File: src/rtl/instruction_loader_pkg.sv
// Shared loader/fetch constants: instruction-memory geometry, halt marker, FSM encoding.
// Combinational definitions only; no latency and no flow control.
package instruction_loader_pkg;

    localparam int          INSTR_SIZE    = 32;
    localparam int          IMEM_ADDR_W   = 14;
    localparam logic [31:0] DEF_HALT_WORD = 32'hFFFF_FFFF;

    localparam logic [2:0] ST_IDLE  = 3'd0;
    localparam logic [2:0] ST_RECV  = 3'd1;
    localparam logic [2:0] ST_WRITE = 3'd2;
    localparam logic [2:0] ST_DONE  = 3'd3;
    localparam logic [2:0] ST_ERROR = 3'd4;

endpackage

File: src/rtl/instruction_loader_if.sv
// Byte-stream input and instruction-memory write port of the program loader.
// Wires only; the byte strobe has no ready, so the stream cannot be backpressured.
interface instruction_loader_if
    import instruction_loader_pkg::*;
#(
    parameter int SIZE   = INSTR_SIZE,
    parameter int ADDR_W = IMEM_ADDR_W
);
    logic              i_start;
    logic              i_byte_valid;
    logic [7:0]        i_byte;
    logic              o_mem_we;
    logic [ADDR_W-1:0] o_mem_addr;
    logic [SIZE-1:0]   o_mem_data;
    logic              o_cpu_hold;
    logic              o_done;
    logic              o_error;
    logic [ADDR_W:0]   o_word_count;

    modport master (
        output i_start, i_byte_valid, i_byte,
        input  o_mem_we, o_mem_addr, o_mem_data, o_cpu_hold, o_done, o_error, o_word_count
    );

    modport slave (
        input  i_start, i_byte_valid, i_byte,
        output o_mem_we, o_mem_addr, o_mem_data, o_cpu_hold, o_done, o_error, o_word_count
    );
endinterface

File: src/rtl/instruction_loader_word_assembler.sv
// Big-endian byte-to-word shifter; o_word/o_word_ready are combinational with the 4th byte.
// No backpressure: every accepted strobe is consumed in the cycle it arrives.
module word_assembler #(
    parameter int SIZE = 32
) (
    input  logic            clk,
    input  logic            rst,
    input  logic            i_clear,
    input  logic            i_accept,
    input  logic            i_byte_valid,
    input  logic [7:0]      i_byte,
    output logic [SIZE-1:0] o_word,
    output logic            o_word_ready
);
    // Only the three most recent bytes need storing; the fourth arrives on i_byte.
    logic [SIZE-9:0] r_shift;
    logic [1:0]      r_cnt;
    logic            w_take;

    assign w_take       = i_accept & i_byte_valid;
    assign o_word       = {r_shift, i_byte};
    assign o_word_ready = w_take && (r_cnt == 2'd3);

    always_ff @(posedge clk) begin
        if (!rst) begin
            r_shift <= '0;
            r_cnt   <= 2'd0;
        end else if (i_clear) begin
            r_shift <= '0;
            r_cnt   <= 2'd0;
        end else if (w_take) begin
            r_shift <= o_word[SIZE-9:0];
            r_cnt   <= r_cnt + 2'd1;
        end
    end
endmodule

File: src/rtl/instruction_loader.sv
// Loads a byte stream into instruction memory until the halt word; o_mem_we is one cycle after the 4th byte.
// No backpressure: a byte strobed during the write cycle becomes byte 0 of the next word.
module instruction_loader
    import instruction_loader_pkg::*;
#(
    parameter int              SIZE      = INSTR_SIZE,
    parameter int              ADDR_W    = IMEM_ADDR_W,
    parameter logic [SIZE-1:0] HALT_WORD = DEF_HALT_WORD
) (
    input  logic               clk,
    input  logic               rst,
    instruction_loader_if.slave bus
);
    logic [2:0]        r_state;
    logic [2:0]        w_next;
    logic [ADDR_W-1:0] r_addr;
    logic [ADDR_W:0]   r_word_count;
    logic              r_mem_we;
    logic [ADDR_W-1:0] r_mem_addr;
    logic [SIZE-1:0]   r_mem_data;
    logic              r_done;
    logic              r_error;
    logic              r_cpu_hold;
    logic              w_accept;
    logic              w_clear;
    logic [SIZE-1:0]   w_word;
    logic              w_word_ready;

    assign w_accept = (r_state == ST_RECV) || (r_state == ST_WRITE);
    assign w_clear  = bus.i_start && !w_accept;

    word_assembler #(.SIZE(SIZE)) u_asm (
        .clk          (clk),
        .rst          (rst),
        .i_clear      (w_clear),
        .i_accept     (w_accept),
        .i_byte_valid (bus.i_byte_valid),
        .i_byte       (bus.i_byte),
        .o_word       (w_word),
        .o_word_ready (w_word_ready)
    );

    always_comb begin
        w_next = r_state;
        case (r_state)
            ST_IDLE, ST_DONE, ST_ERROR: if (bus.i_start) w_next = ST_RECV;
            ST_RECV:                    if (w_word_ready) w_next = ST_WRITE;
            ST_WRITE: begin
                // Halt takes priority so a halt word in the last slot still ends in DONE.
                if (r_mem_data == HALT_WORD) w_next = ST_DONE;
                else if (r_addr == '1)       w_next = ST_ERROR;
                else                         w_next = ST_RECV;
            end
            default:                    w_next = ST_IDLE;
        endcase
    end

    always_ff @(posedge clk) begin
        if (!rst) begin
            r_state      <= ST_IDLE;
            r_addr       <= '0;
            r_word_count <= '0;
            r_mem_we     <= 1'b0;
            r_mem_addr   <= '0;
            r_mem_data   <= '0;
            r_done       <= 1'b0;
            r_error      <= 1'b0;
            r_cpu_hold   <= 1'b1;
        end else begin
            r_state    <= w_next;
            r_mem_we   <= (w_next == ST_WRITE);
            r_done     <= (w_next == ST_DONE);
            r_error    <= (w_next == ST_ERROR);
            r_cpu_hold <= (w_next != ST_DONE);
            if (w_next == ST_WRITE) begin
                r_mem_addr <= r_addr;
                r_mem_data <= w_word;
            end
            if (r_state == ST_WRITE) begin
                r_addr       <= r_addr + 1'b1;
                r_word_count <= r_word_count + 1'b1;
            end
            if (w_clear) begin
                r_addr       <= '0;
                r_word_count <= '0;
            end
        end
    end

    assign bus.o_mem_we     = r_mem_we;
    assign bus.o_mem_addr   = r_mem_addr;
    assign bus.o_mem_data   = r_mem_data;
    assign bus.o_done       = r_done;
    assign bus.o_error      = r_error;
    assign bus.o_cpu_hold   = r_cpu_hold;
    assign bus.o_word_count = r_word_count;
endmodule

File: src/flat_wrapper.sv
// flat-port wrapper written by rule: the top's interface ports become plain ports
module instruction_loader_flat import instruction_loader_pkg::*;
#(
    parameter int              SIZE      = INSTR_SIZE,
    parameter int              ADDR_W    = IMEM_ADDR_W,
    parameter logic [SIZE-1:0] HALT_WORD = DEF_HALT_WORD
)
  (clk, rst, bus_i_start, bus_i_byte_valid, bus_i_byte, bus_o_mem_we, bus_o_mem_addr, bus_o_mem_data, bus_o_cpu_hold, bus_o_done, bus_o_error, bus_o_word_count);
  instruction_loader_if #(.SIZE(SIZE), .ADDR_W(ADDR_W)) bus_i ();
  input  logic clk;
  input  logic rst;
  input wire logic [$bits(bus_i.i_start)-1:0] bus_i_start;
  input wire logic [$bits(bus_i.i_byte_valid)-1:0] bus_i_byte_valid;
  input wire logic [$bits(bus_i.i_byte)-1:0] bus_i_byte;
  output wire logic [$bits(bus_i.o_mem_we)-1:0] bus_o_mem_we;
  output wire logic [$bits(bus_i.o_mem_addr)-1:0] bus_o_mem_addr;
  output wire logic [$bits(bus_i.o_mem_data)-1:0] bus_o_mem_data;
  output wire logic [$bits(bus_i.o_cpu_hold)-1:0] bus_o_cpu_hold;
  output wire logic [$bits(bus_i.o_done)-1:0] bus_o_done;
  output wire logic [$bits(bus_i.o_error)-1:0] bus_o_error;
  output wire logic [$bits(bus_i.o_word_count)-1:0] bus_o_word_count;
  assign bus_i.i_start = bus_i_start;
  assign bus_i.i_byte_valid = bus_i_byte_valid;
  assign bus_i.i_byte = bus_i_byte;
  assign bus_o_mem_we = bus_i.o_mem_we;
  assign bus_o_mem_addr = bus_i.o_mem_addr;
  assign bus_o_mem_data = bus_i.o_mem_data;
  assign bus_o_cpu_hold = bus_i.o_cpu_hold;
  assign bus_o_done = bus_i.o_done;
  assign bus_o_error = bus_i.o_error;
  assign bus_o_word_count = bus_i.o_word_count;
  instruction_loader #(.SIZE(SIZE), .ADDR_W(ADDR_W), .HALT_WORD(HALT_WORD)) u_core (.clk(clk), .rst(rst), .bus(bus_i));
endmodule
File: config.mk
export PLATFORM = asap7
export DESIGN_NAME = instruction_loader_flat
export DESIGN_NICKNAME = d
export VERILOG_FILES = /design/src/rtl/instruction_loader_pkg.sv /design/src/rtl/instruction_loader_if.sv /design/src/rtl/instruction_loader_word_assembler.sv /design/src/rtl/instruction_loader.sv /design/src/flat_wrapper.sv
export SDC_FILE = /design/constraint.sdc
export NUM_CORES = 1
export LEC_CHECK = 0
export BUFFER_PORTS_ARGS = -buffer_cell BUFx2_ASAP7_75t_R
export CORE_UTILIZATION = 40
export CORNER = WC
export CTS_CLUSTER_DIAMETER = 30
export DETAILED_ROUTE_END_ITERATION = 10
export RECOVER_POWER = 25
export SLEW_MARGIN = 20
export SYNTH_ARGS = -nofsm -noshare
export SYNTH_HDL_FRONTEND = slang
export SYNTH_SLANG_ARGS = --single-unit
File: constraint.sdc
# times in ps, capacitances in fF
create_clock -name clk -period 580 [get_ports clk]
set_input_delay 29 -clock clk [delete_from_list [all_inputs] [get_ports clk]]
set_output_delay 29 -clock clk [all_outputs]
set_load 0.5 [all_outputs]
# After elaboration in Yosys (flattened, before gate mapping)
# Index checks and enable logic that the tools add are counted.
[classes]
div_mod_pow = 0
n_reduce_logical = 7
bitwise_logic = 2
multipliers = 0
n_addsub = 3
n_mux = 5
eq_ne = 11
shifts = 0
order_cmp = 0
[ops]
columns = ["cell", "count"]
rows = [
  ["equality test 32 bit (second input constant)", 1],
  ["adder 15 x 1 -> 15 bit (second input constant)", 1],
  ["adder 14 x 1 -> 14 bit (second input constant)", 1],
  ["equality test 14 bit (second input constant)", 1],
  ["equality test 3 x 2 -> 1 bit (second input constant)", 4],
  ["two-way mux 3 bit", 4],
  ["case mux 3 bit (3 select lines)", 1],
  ["equality test 3 bit (second input constant)", 2],
  ["equality test 3 x 1 -> 1 bit (second input constant)", 1],
  ["logical NOT 3 bit", 1],
  ["!= test 3 x 2 -> 1 bit (second input constant)", 1],
  ["OR reduction 3 bit", 1],
  ["adder 2 x 1 -> 2 bit (second input constant)", 1],
  ["equality test 2 bit (second input constant)", 1],
  ["logical AND 1 bit", 2],
  ["OR reduction 2 bit", 1],
  ["bitwise AND 1 bit", 1],
  ["logical NOT 1 bit", 1],
  ["logical OR 1 bit", 1],
  ["NOT 1 bit", 1],
]
[totals]
mem_bits_rw = 0
memories = 0
latch_bits = 0
elab_cells = 39
rom_bits = 0
reg_bits = 108

# Longest topological paths before layout
# Gate-level depths: netlist (run 1).
[depth]
ltp_word = 7
ltp_mapped = 7
ltp_nobuf = 5

# Hierarchy
# From an unflattened synthesis (run 1), not the netlist that was laid out.
[hier_totals]
hier_cells = 600
area_unflattened_um2 = 73.833
[modules_own_cells]
columns = ["module", "cells_per_inst", "area_per_inst_um2", "seq_area_each_um2", "n_inst"]
rows = [
  ["instruction_loader", 454, 54.704, 23.620, 1],
  ["word_assembler", 146, 19.129, 7.582, 1],
]

# Worst setup path after synthesis (run 1)
# OpenSTA, ideal clock, no wires.
[synth_timing]
kind = "reg2reg"
startpoint = "reg u_core.r_word_count[1], in the netlist u_core.bus.o_word_count[1]"
endpoint = "reg u_core.r_word_count[9], in the netlist u_core.bus.o_word_count[9]"
path_stages_with_launch = 7
setup_ps = 29.2
slack_ps = 137.2
synth_period_minus_slack_ps = 442.8
t_arrival_ps = 413.6
required_ps = 550.8
path_cell_list = "DFFHQNx1 > OR4x1 > OR4x1 > OR5x1 > BUFx6f > OAI21x1 > AND3x2"
[synth_between]
elab_chain_len = 1
[synth_lines]
columns = ["element", "line", "source"]
rows = [
  ["from (decl)", "instruction_loader.sv:17", "logic [ADDR_W:0] r_word_count;"],
  ["from (signal assigned)", "instruction_loader.sv:81", "r_word_count <= r_word_count + 1'b1;"],
  ["adder 15 x 1 -> 15 bit", "instruction_loader.sv:81", ""],
]
# No other way between the ends.
# A chain may end at the register's enable or synchronous reset.

# Worst setup path after layout (run 1)
[layout_timing]
startpoint = "reg u_core.r_word_count[1], in the netlist u_core.bus.o_word_count[1]"
endpoint = "reg u_core.r_word_count[10], in the netlist u_core.bus.o_word_count[10]"
# Same word-level chain as after synthesis.

==> results by stage, run 1 <==
Synth:
- The count of different cell masters after synthesis is 25.
- The library cell with the largest summed area after synthesis is DFFHQNx1.
- The dominant synthesized flop cell is DFFHQNx1.
- In the synthesized netlist, the cells that appear most often are 107 x DFFHQNx1, 107 x INVx1, 104 x BUFx2, 70 x OA211x2, 48 x AO21x1.
- The sequential area share after synthesis is 43.4%.
- The synthesis warning total is 1.
- Counting every net in the synthesized netlist gives 608.
- After synthesis the netlist holds a flip-flop and latch count of 107.
- The post-synthesis average cell area is 0.121 um2.
- After synthesis, the share of flip-flops with an asynchronous set or reset is 0%.
- In the post-synthesis netlist, the biggest area contributors are DFFHQNx1 43%, OA211x2 11%, BUFx2 11%.
- The synthesized netlist occupies a cell area of 71.9 um2.
- The share of the synthesized area in the top cell type is 43.4%.
- Synthesis produced 596 cells.

Place:
- During placement, the flow inserted port buffers numbering 76.
- The half-perimeter wire length of the detailed placement result is 906 um.
- Summing all placed instances gives a cell area of 73.1 um2.
- The weighted congestion at the end of routability-driven global placement is 0.543.

Timing:
- Between clock sinks in the finished design, the worst skew comes to 8.37 ps.
- The number of pins with negative max-slew slack in the final report is 0.
- The slew of the pin with the lowest slew margin is 226 ps.
- Setup repair after global routing left no endpoint under its margin.
- Setup violations remaining at the end of the flow were counted as 0.
- The post-route minimum period is 469 ps.
- The maximum clock frequency is 2.13 GHz.
- The number of endpoints with negative hold slack in the final report was 0.
- For the final routed database, the setup TNS stands at 0 ps.
- The worst path uses 80.9% of the clock period.
- The tightest slew margin relative to the limit is 29.2%.

Power and ir drop:
- The total power density per cell area is 4010 nW/um2.
- Across the VDD grid, the largest voltage drop is 1220 uV.
- The analysis attributes to cell leakage a power of 1070 nW.

Die:
- The die covers 237 um2.
- The floorplan row count is 49.
- The chip width is 15.4 um.
- Pin placement for this block handled 77 I/O pins.
- The die height is 15.4 um.
- The region available for standard cell placement spans 176 um2.
- The effective utilization at floorplan is 40.7%.

Setup path:
- At the worst endpoint, the arrival time is 550 ps.
- The number of cells on the worst reg-to-reg path is 5.
- The element type at the critical path end is a flip-flop.
- In this design, the stage delay of the slowest critical-path cell is 119 ps.
- The cell occurring most often along the worst timing path is OR4x1.
- On the critical path, the stage with the largest delay is an instance of OR5x1.
- In this run the critical register-to-register path is launched from u_core.bus.o_word_count[1].
- The signal on the critical path passes through OR4x1 -> OR4x1 -> OR5x1 -> OAI21x1 -> AND3x2.
- The type of the worst setup path is flip-flop to flip-flop.
- Of all nets on the critical path, the largest fanout is 7.
- Data on the critical path is required at its endpoint by 661 ps.
- The endpoint identified for the worst register-to-register timing path is u_core.bus.o_word_count[10].
- The register-to-register setup slack is 111 ps.
- STA classifies the critical path startpoint as a flip-flop.

Cells and area:
- The area added between synthesis and finish is 6.83%.
- The area of all placed cells without fillers is 76.8 um2.
- Of the cells placed in the final design, the portion with a size suffix greater than 1 is 37.0%.
- Summing all flip-flop and latch instances after layout gives 31.2 um2.
- The final antenna diode count is 0.
- The final core utilization is 43.5%.
- The number of nets at the end of the flow is 615.
- The area of the multi-input gates is 28.2 um2.
- The layout has 919 filler cells.

GRT:
- The M4 track utilization from global routing is 2.10%.
- M2 is the most crowded layer.
- In the global route stage, M2 resource usage came out at 16.0%.
- The total routing usage reported by global routing is 6.59%.
- The via count of the first global-routing pass is 4319.
- Summed over all layers, the global routing overflow is 0.
- The largest net degree at the start of global routing is 52.
- The first-pass GRT wire length is 2.07 mm.
- In the global route stage, M3 resource usage came out at 11.7%.

Clock tree:
- The H-tree was split into 3 levels.
- The number of gates resized after cts is 0.
- The setup fix buffers added after clock tree synthesis is 0.
- Clock-pin slew was measured on the worst setup and hold paths at 45 ps.
- The clock sink count is 107.
- The clock root buffer is BUFx4.
- TritonCTS built the clock tree.
- Clock tree synthesis inserted a total of 9 buffers.
- The clock latency reported for the late side of the worst-skew pair is 99 ps.
- The buffer levels on the longest clock path is 2.

Routing:
- The remaining antenna violation count is 0.
- The first-iteration detailed-routing DRC count is 119.
- In the routed design, unresolved DRC markers number 0.
- The detailed router placed 4587 vias in this run.
- The routed length per instance is 1.82 um.
- The final layout contains routed wiring with a total length of 1.29 mm.
- In the routed layout, each cell is associated on average with a via count of 6.50.
- The total iterations of the first detailed-routing run is 4.

Worst hold path:
- The launch point of the worst hold path is rst.
- The path type of the worst min-delay path is primary input to flip-flop.
- For hold timing, the worst endpoint is u_core.bus.o_mem_we.
- The worst hold path was traced through 3 stages.

Outcome:
- The flow ran to the end, and the final reports show no timing, DRC or antenna violations.

Run:
- The tool flagged a number of max-cap violations equal to 0.
-- worst max-delay path: cells and delay by family, from the launching register on --
kind             cells  cell delay [ps]
flip-flops           1              109
AND/OR/NAND/NOR      4              314
AO/OA/AOI/OAI        1               29
-- layout by cell type (no fill, tap or decap) --
cell type | netlist | final
INVx1 | 107 | 107
DFFHQNx1 | 107 | 107
BUFx2 | 104 | 97
OA211x2 | 70 | 70
AO21x1 | 48 | 48
NAND2x1 | 35 | 35
AND3x1 | 23 | 23
OR4x1 | 21 | 21
AND2x2 | 15 | 15
OR3x1 | 13 | 13
OAI21x1 | 12 | 12
XNOR2x2 | 9 | 9
BUFx4 | 0 | 9
OR2x2 | 8 | 8
NOR2x1 | 6 | 6
OR5x1 | 6 | 6
BUFx3 | 1 | 5
AND3x2 | 2 | 2
XNOR2x1 | 2 | 2
INVx3 | 0 | 2
BUFx24 | 0 | 2
OA21x2 | 1 | 1
AND4x1 | 1 | 1
AO32x1 | 1 | 1
AO221x1 | 1 | 1
OA31x2 | 1 | 1
XOR2x2 | 1 | 1
INVx5 | 0 | 1
BUFx4f | 0 | 1
BUFx10 | 0 | 1
-- report_power, final --
group          internal (mW)  switching, mW
sequential             0.173        0.00140
combinational        0.00690        0.00947
clock                 0.0591         0.0568
total                  0.239         0.0677
-- sequential cells by signal (all words and copies together) (netlist names), 2 cells and up --
name                     flops
u_core.u_asm.r_cnt           2
u_core.bus.o_mem_data       32
u_core.bus.o_word_count     15
u_core.u_asm.r_shift        24
u_core.bus.o_mem_addr       14
u_core.r_addr               14
u_core.r_state               2
-- cell type report --
type / count / area share [%]
inverters: 107 / 6.09
clock inverters: 3 / 0.323
multi-input cells: 276 / 36.7
well taps: 98 / 3.72
clock buffers: 13 / 2.75
repair buffers: 102 / 9.78
flip-flops and latches: 107 / 40.6
-- metal layers --
| layer | vias to the layer above | part of all wire (%) | wire [um] |
|---|---|---|---|
| M6 | 0 | 0 | 0 |
| M5 | 0 | 4.2 | 54 |
| M4 | 58 | 6.3 | 81 |
| M3 | 187 | 44 | 571 |
| M1 | 1898 | - | - |
| M2 | 2444 | 45 | 581 |
| M7 | - | 0 | 0 |
-- cells by family (layout without fill, tap and decap cells) --
logic type             Yosys count  in the layout  share of synthesized area (%)
AO/OA/AOI/OAI                  134            134                           20.0
XOR/XNOR                        12             12                           2.72
buffers and inverters          213            225                           17.4
flip-flops                     107            107                           43.4
AND/OR/NAND/NOR                130            130                           16.5
-- stage by stage --
step / setup WS [ps] / instances / total power, mW / hold slack [ps]
2_1_floorplan: 137 / 596 / 0.197 / 66.2
3_3_place_gp: 116 / 671 / 0.198 / 87.5
3_5_place_dp: 110 / 671 / 0.198 / 88.0
4_1_cts: 109 / 703 / 0.310 / 0.122
5_1_grt: 93.7 / 706 / 0.316 / 1.05
6_report: 111 / 706 / 0.308 / 7.51
-- worst max path at each step --
stage,startpoint,to
global route,u_core.bus.o_word_count[0],u_core.bus.o_word_count[10]
detailed placement,u_core.bus.o_word_count[1],u_core.bus.o_word_count[10]
CTS,u_core.bus.o_word_count[1],u_core.bus.o_word_count[10]
floorplan,u_core.bus.o_word_count[1],u_core.bus.o_word_count[9]
finish,u_core.bus.o_word_count[1],u_core.bus.o_word_count[10]
global placement,u_core.bus.o_word_count[1],u_core.bus.o_word_count[10]
-- timing repair --
item,in CTS,in global routing
endpoints found under the hold margin,20,6
hold buffers,16,3
endpoints found under the setup margin,0,0
No activity file was read; power rests on OpenSTA's default activity.
==> inputs of run 2 (changes only) <==
- clock period: 580 -> 380 ps (I/O delays scaled with it)
==> run 2 against run 1 <==
Against the previous run: the flow now finishes with violations (negative setup slack); worst setup slack lost 150 ps; power grew 55%; core utilization grew 3.3 points; clock power grew 53%; final area grew 7.6%; critical path depth is the same; sequential share of layout area shrank 2.9 points; critical path type unchanged.
==> results by stage, run 2 (synthesized netlist as in run 1, its figures left out) <==
Run:
- The number of maximum-capacitance violations is 0 (unchanged).

Place:
- The half-perimeter wire length of the detailed placement result was 963 um (+6.2%).
- The count of buffers from port buffering was 76 (unchanged).
- The weighted congestion at the end of routability-driven global placement is 0.564 (+3.9%).

Outcome:
- The run finished, with violations left.
- The checks that failed: negative setup slack.

Timing:
- The number of endpoints with negative hold slack in the final report came to 0 (unchanged).
- The post-route minimum period is 416 ps (-53.1 ps).
- The total of endpoints with negative setup slack in the final report is 28 (+28).
- The worst clock skew is 8.49 ps (+0.115 ps).
- The worst setup margin was -35.9 ps (-147 ps).
- The tightest slew margin relative to the limit was 46.6% (+17 points).
- Setup repair after global routing could not meet its margin everywhere.
- The maximum clock frequency was 2.40 GHz (+13%).
- The part of the cycle the worst path needs is 109% (+29 points).
- The number of pins with negative max-slew slack in the final report was 0 (unchanged).
- The slew of the pin with the lowest slew margin is 171 ps (-55.5 ps).

GRT:
- The first-pass GRT wire length is 2.18 mm (+5.3%).
- The total routing usage reported by global routing is 6.92% (+0.33 points).
- The aggregate global routing overflow is 0 (unchanged).
- The via count of the first global-routing pass is 4617 (+6.9%).
- The largest net degree at the start of global routing came to 42 (-19%).

Die:
- The area of the die is 237 um2 (unchanged).
- The core outline area is 176 um2 (unchanged).
- The number of top-level design ports is 77 (unchanged).
- The floorplan row count was 49 (unchanged).
- The effective utilization at floorplan is 40.7% (unchanged).
- The chip width is 15.4 um (unchanged).
- The die height was 15.4 um (unchanged).

Routing:
- The routed length per instance came to 1.77 um (-2.9%).
- The first-iteration detailed-routing DRC count came to 80 (-33%).
- The average vias per placed instance was 6.38 (-1.9%).
- The post-route M2 wirelength is 578 um (-0.52%).
- The aggregate routed wire length came to 1.34 mm (+4.3%).
- The total iterations of the first detailed-routing run was 4 (unchanged).
- The remaining design rule violation count is 0 (unchanged).
- The remaining antenna violation count is 0 (unchanged).
- The number of vias in the routed layout came to 4840 (+5.5%).
- The sum of M3 wire segment lengths after detailed routing was 641 um (+12%).
- The length of routed M4 wiring is 79 um (-2.5%).

Power and ir drop:
- The total power density per cell area is 5760 nW/um2 (+44%).
- The leakage power is 1210 nW (+14%).
- The final total power is 476 uW (+55%).
- The peak supply drop is 2640 uV (+120%).

Clock tree:
- The CTS clock-pin slew for the worst setup and hold paths is 42 ps (-3 ps).
- TritonCTS built the clock tree.
- The H-tree depth is 3 (unchanged).
- The buffer levels on the longest clock path is 2 (unchanged).
- The total clock buffers created by CTS was 9 (unchanged).
- The clock sink count came to 107 (unchanged).
- The clock latency reported for the late side of the worst-skew pair is 98 ps (about the same).
- The clock root buffer is BUFx4.

Cells and area:
- The number of flip-flops in the largest register was 32 (unchanged).
- In the layout the commonest cells are 135 x BUFx2, 107 x INVx1, 107 x DFFHQNx1, 70 x OA211x2, 48 x AO21x1.
- The number of nets at the end of the flow came to 669 (+8.8%).
- The fraction of layout cells with a size suffix above 1 is 44.0% (+7.0 points).
- The final core utilization is 46.8% (+3.3 points).
- From synthesis to final layout, the design area changed by 15.0%.
- The final antenna diode count was 0 (unchanged).
- The library cell used most frequently in the layout, excluding fill and tap cells, is BUFx2.

Setup path:
- The data arrival at the endpoint of the critical path is 492 ps (-58 ps).
- The worst setup path is launched from a flip-flop.
- The type of the worst setup path is flip-flop to flip-flop.
- The peak fanout along the critical path is 7 (unchanged).
- The required time reported for the critical path endpoint is 456 ps (-205 ps).
- The worst setup path is captured at a flip-flop.

Worst hold path:
- The min-delay analysis places its worst path in the category primary input to flip-flop.
[run 2: where the power goes]
group | switching (mW) | internal [mW] | total (mW)
combinational | 0.0166 | 0.0148 | 0.0323
sequential | 0.00200 | 0.264 | 0.266
clock | 0.0828 | 0.0948 | 0.178
total | 0.101 | 0.374 | 0.476
[run 2: final cells by class]
| class | instances | area, um2 |
|---|---|---|
| Fill cell | 942 | 93.8 |
| Sequential cell | 107 | 31.2 |
| Multi-Input combinational cell | 276 | 28.8 |
| Timing Repair Buffer | 156 | 12.8 |
| Inverter | 107 | 4.68 |
| Tap cell | 98 | 2.86 |
| Clock buffer | 14 | 2.27 |
| Clock inverter | 1 | 0.0729 |
[run 2: per-stage QoR]
stage          setup slack, ps  TNS [ps]  hold WS, ps  area (um2)  std cells
6_report                 -35.9      -471         4.90        82.7        759
5_1_grt                  -47.3      -916         3.09        82.7        759
4_1_cts                  -35.6      -429         1.00        81.0        754
3_5_place_dp             -41.7      -495         77.6        76.4        713
3_3_place_gp             -39.2      -412         77.0        76.4        713
2_1_floorplan            -49.1      -768         56.2        72.5        596
[run 2: critical path, stage by stage (launching register included)]
cell and delay, ps:
DFFHQNx1 88, OR4x1 61, OR4x1 71, OR5x2 105
OAI21x1 27, AND3x2 44
[run 2: repair_timing]
item	CTS	global route
setup buffers	4	4
gates resized for setup	13	30
endpoints found under the hold margin	20	0
hold buffers	19	0
pin swaps	8	7
endpoints found under the setup margin	48	101
cloned	3	1
[run 2: path summary, 6_finish.rpt]
path,slack (ps),start,to,cells after the start
hold / removal,5,bus_i_start,u_core.bus.o_error,5
hold reg to reg,101,u_core.bus.o_word_count[12],u_core.bus.o_word_count[13],2
setup reg to reg,-36,u_core.bus.o_word_count[3],u_core.bus.o_word_count[9],5
setup / recovery,-36,u_core.bus.o_word_count[3],u_core.bus.o_word_count[9],5
[run 2: per-layer routing]
metal / vias to the layer above / track usage [%] / share of wire [%]
M1: 2004 / - / -
M2: 2582 / 16.2 / 43
M3: 200 / 13.3 / 48
M4: 54 / 1.79 / 5.9
M5: 0 / 2.51 / 3.3
M6: 0 / 0 / 0
M7: - / 0 / 0
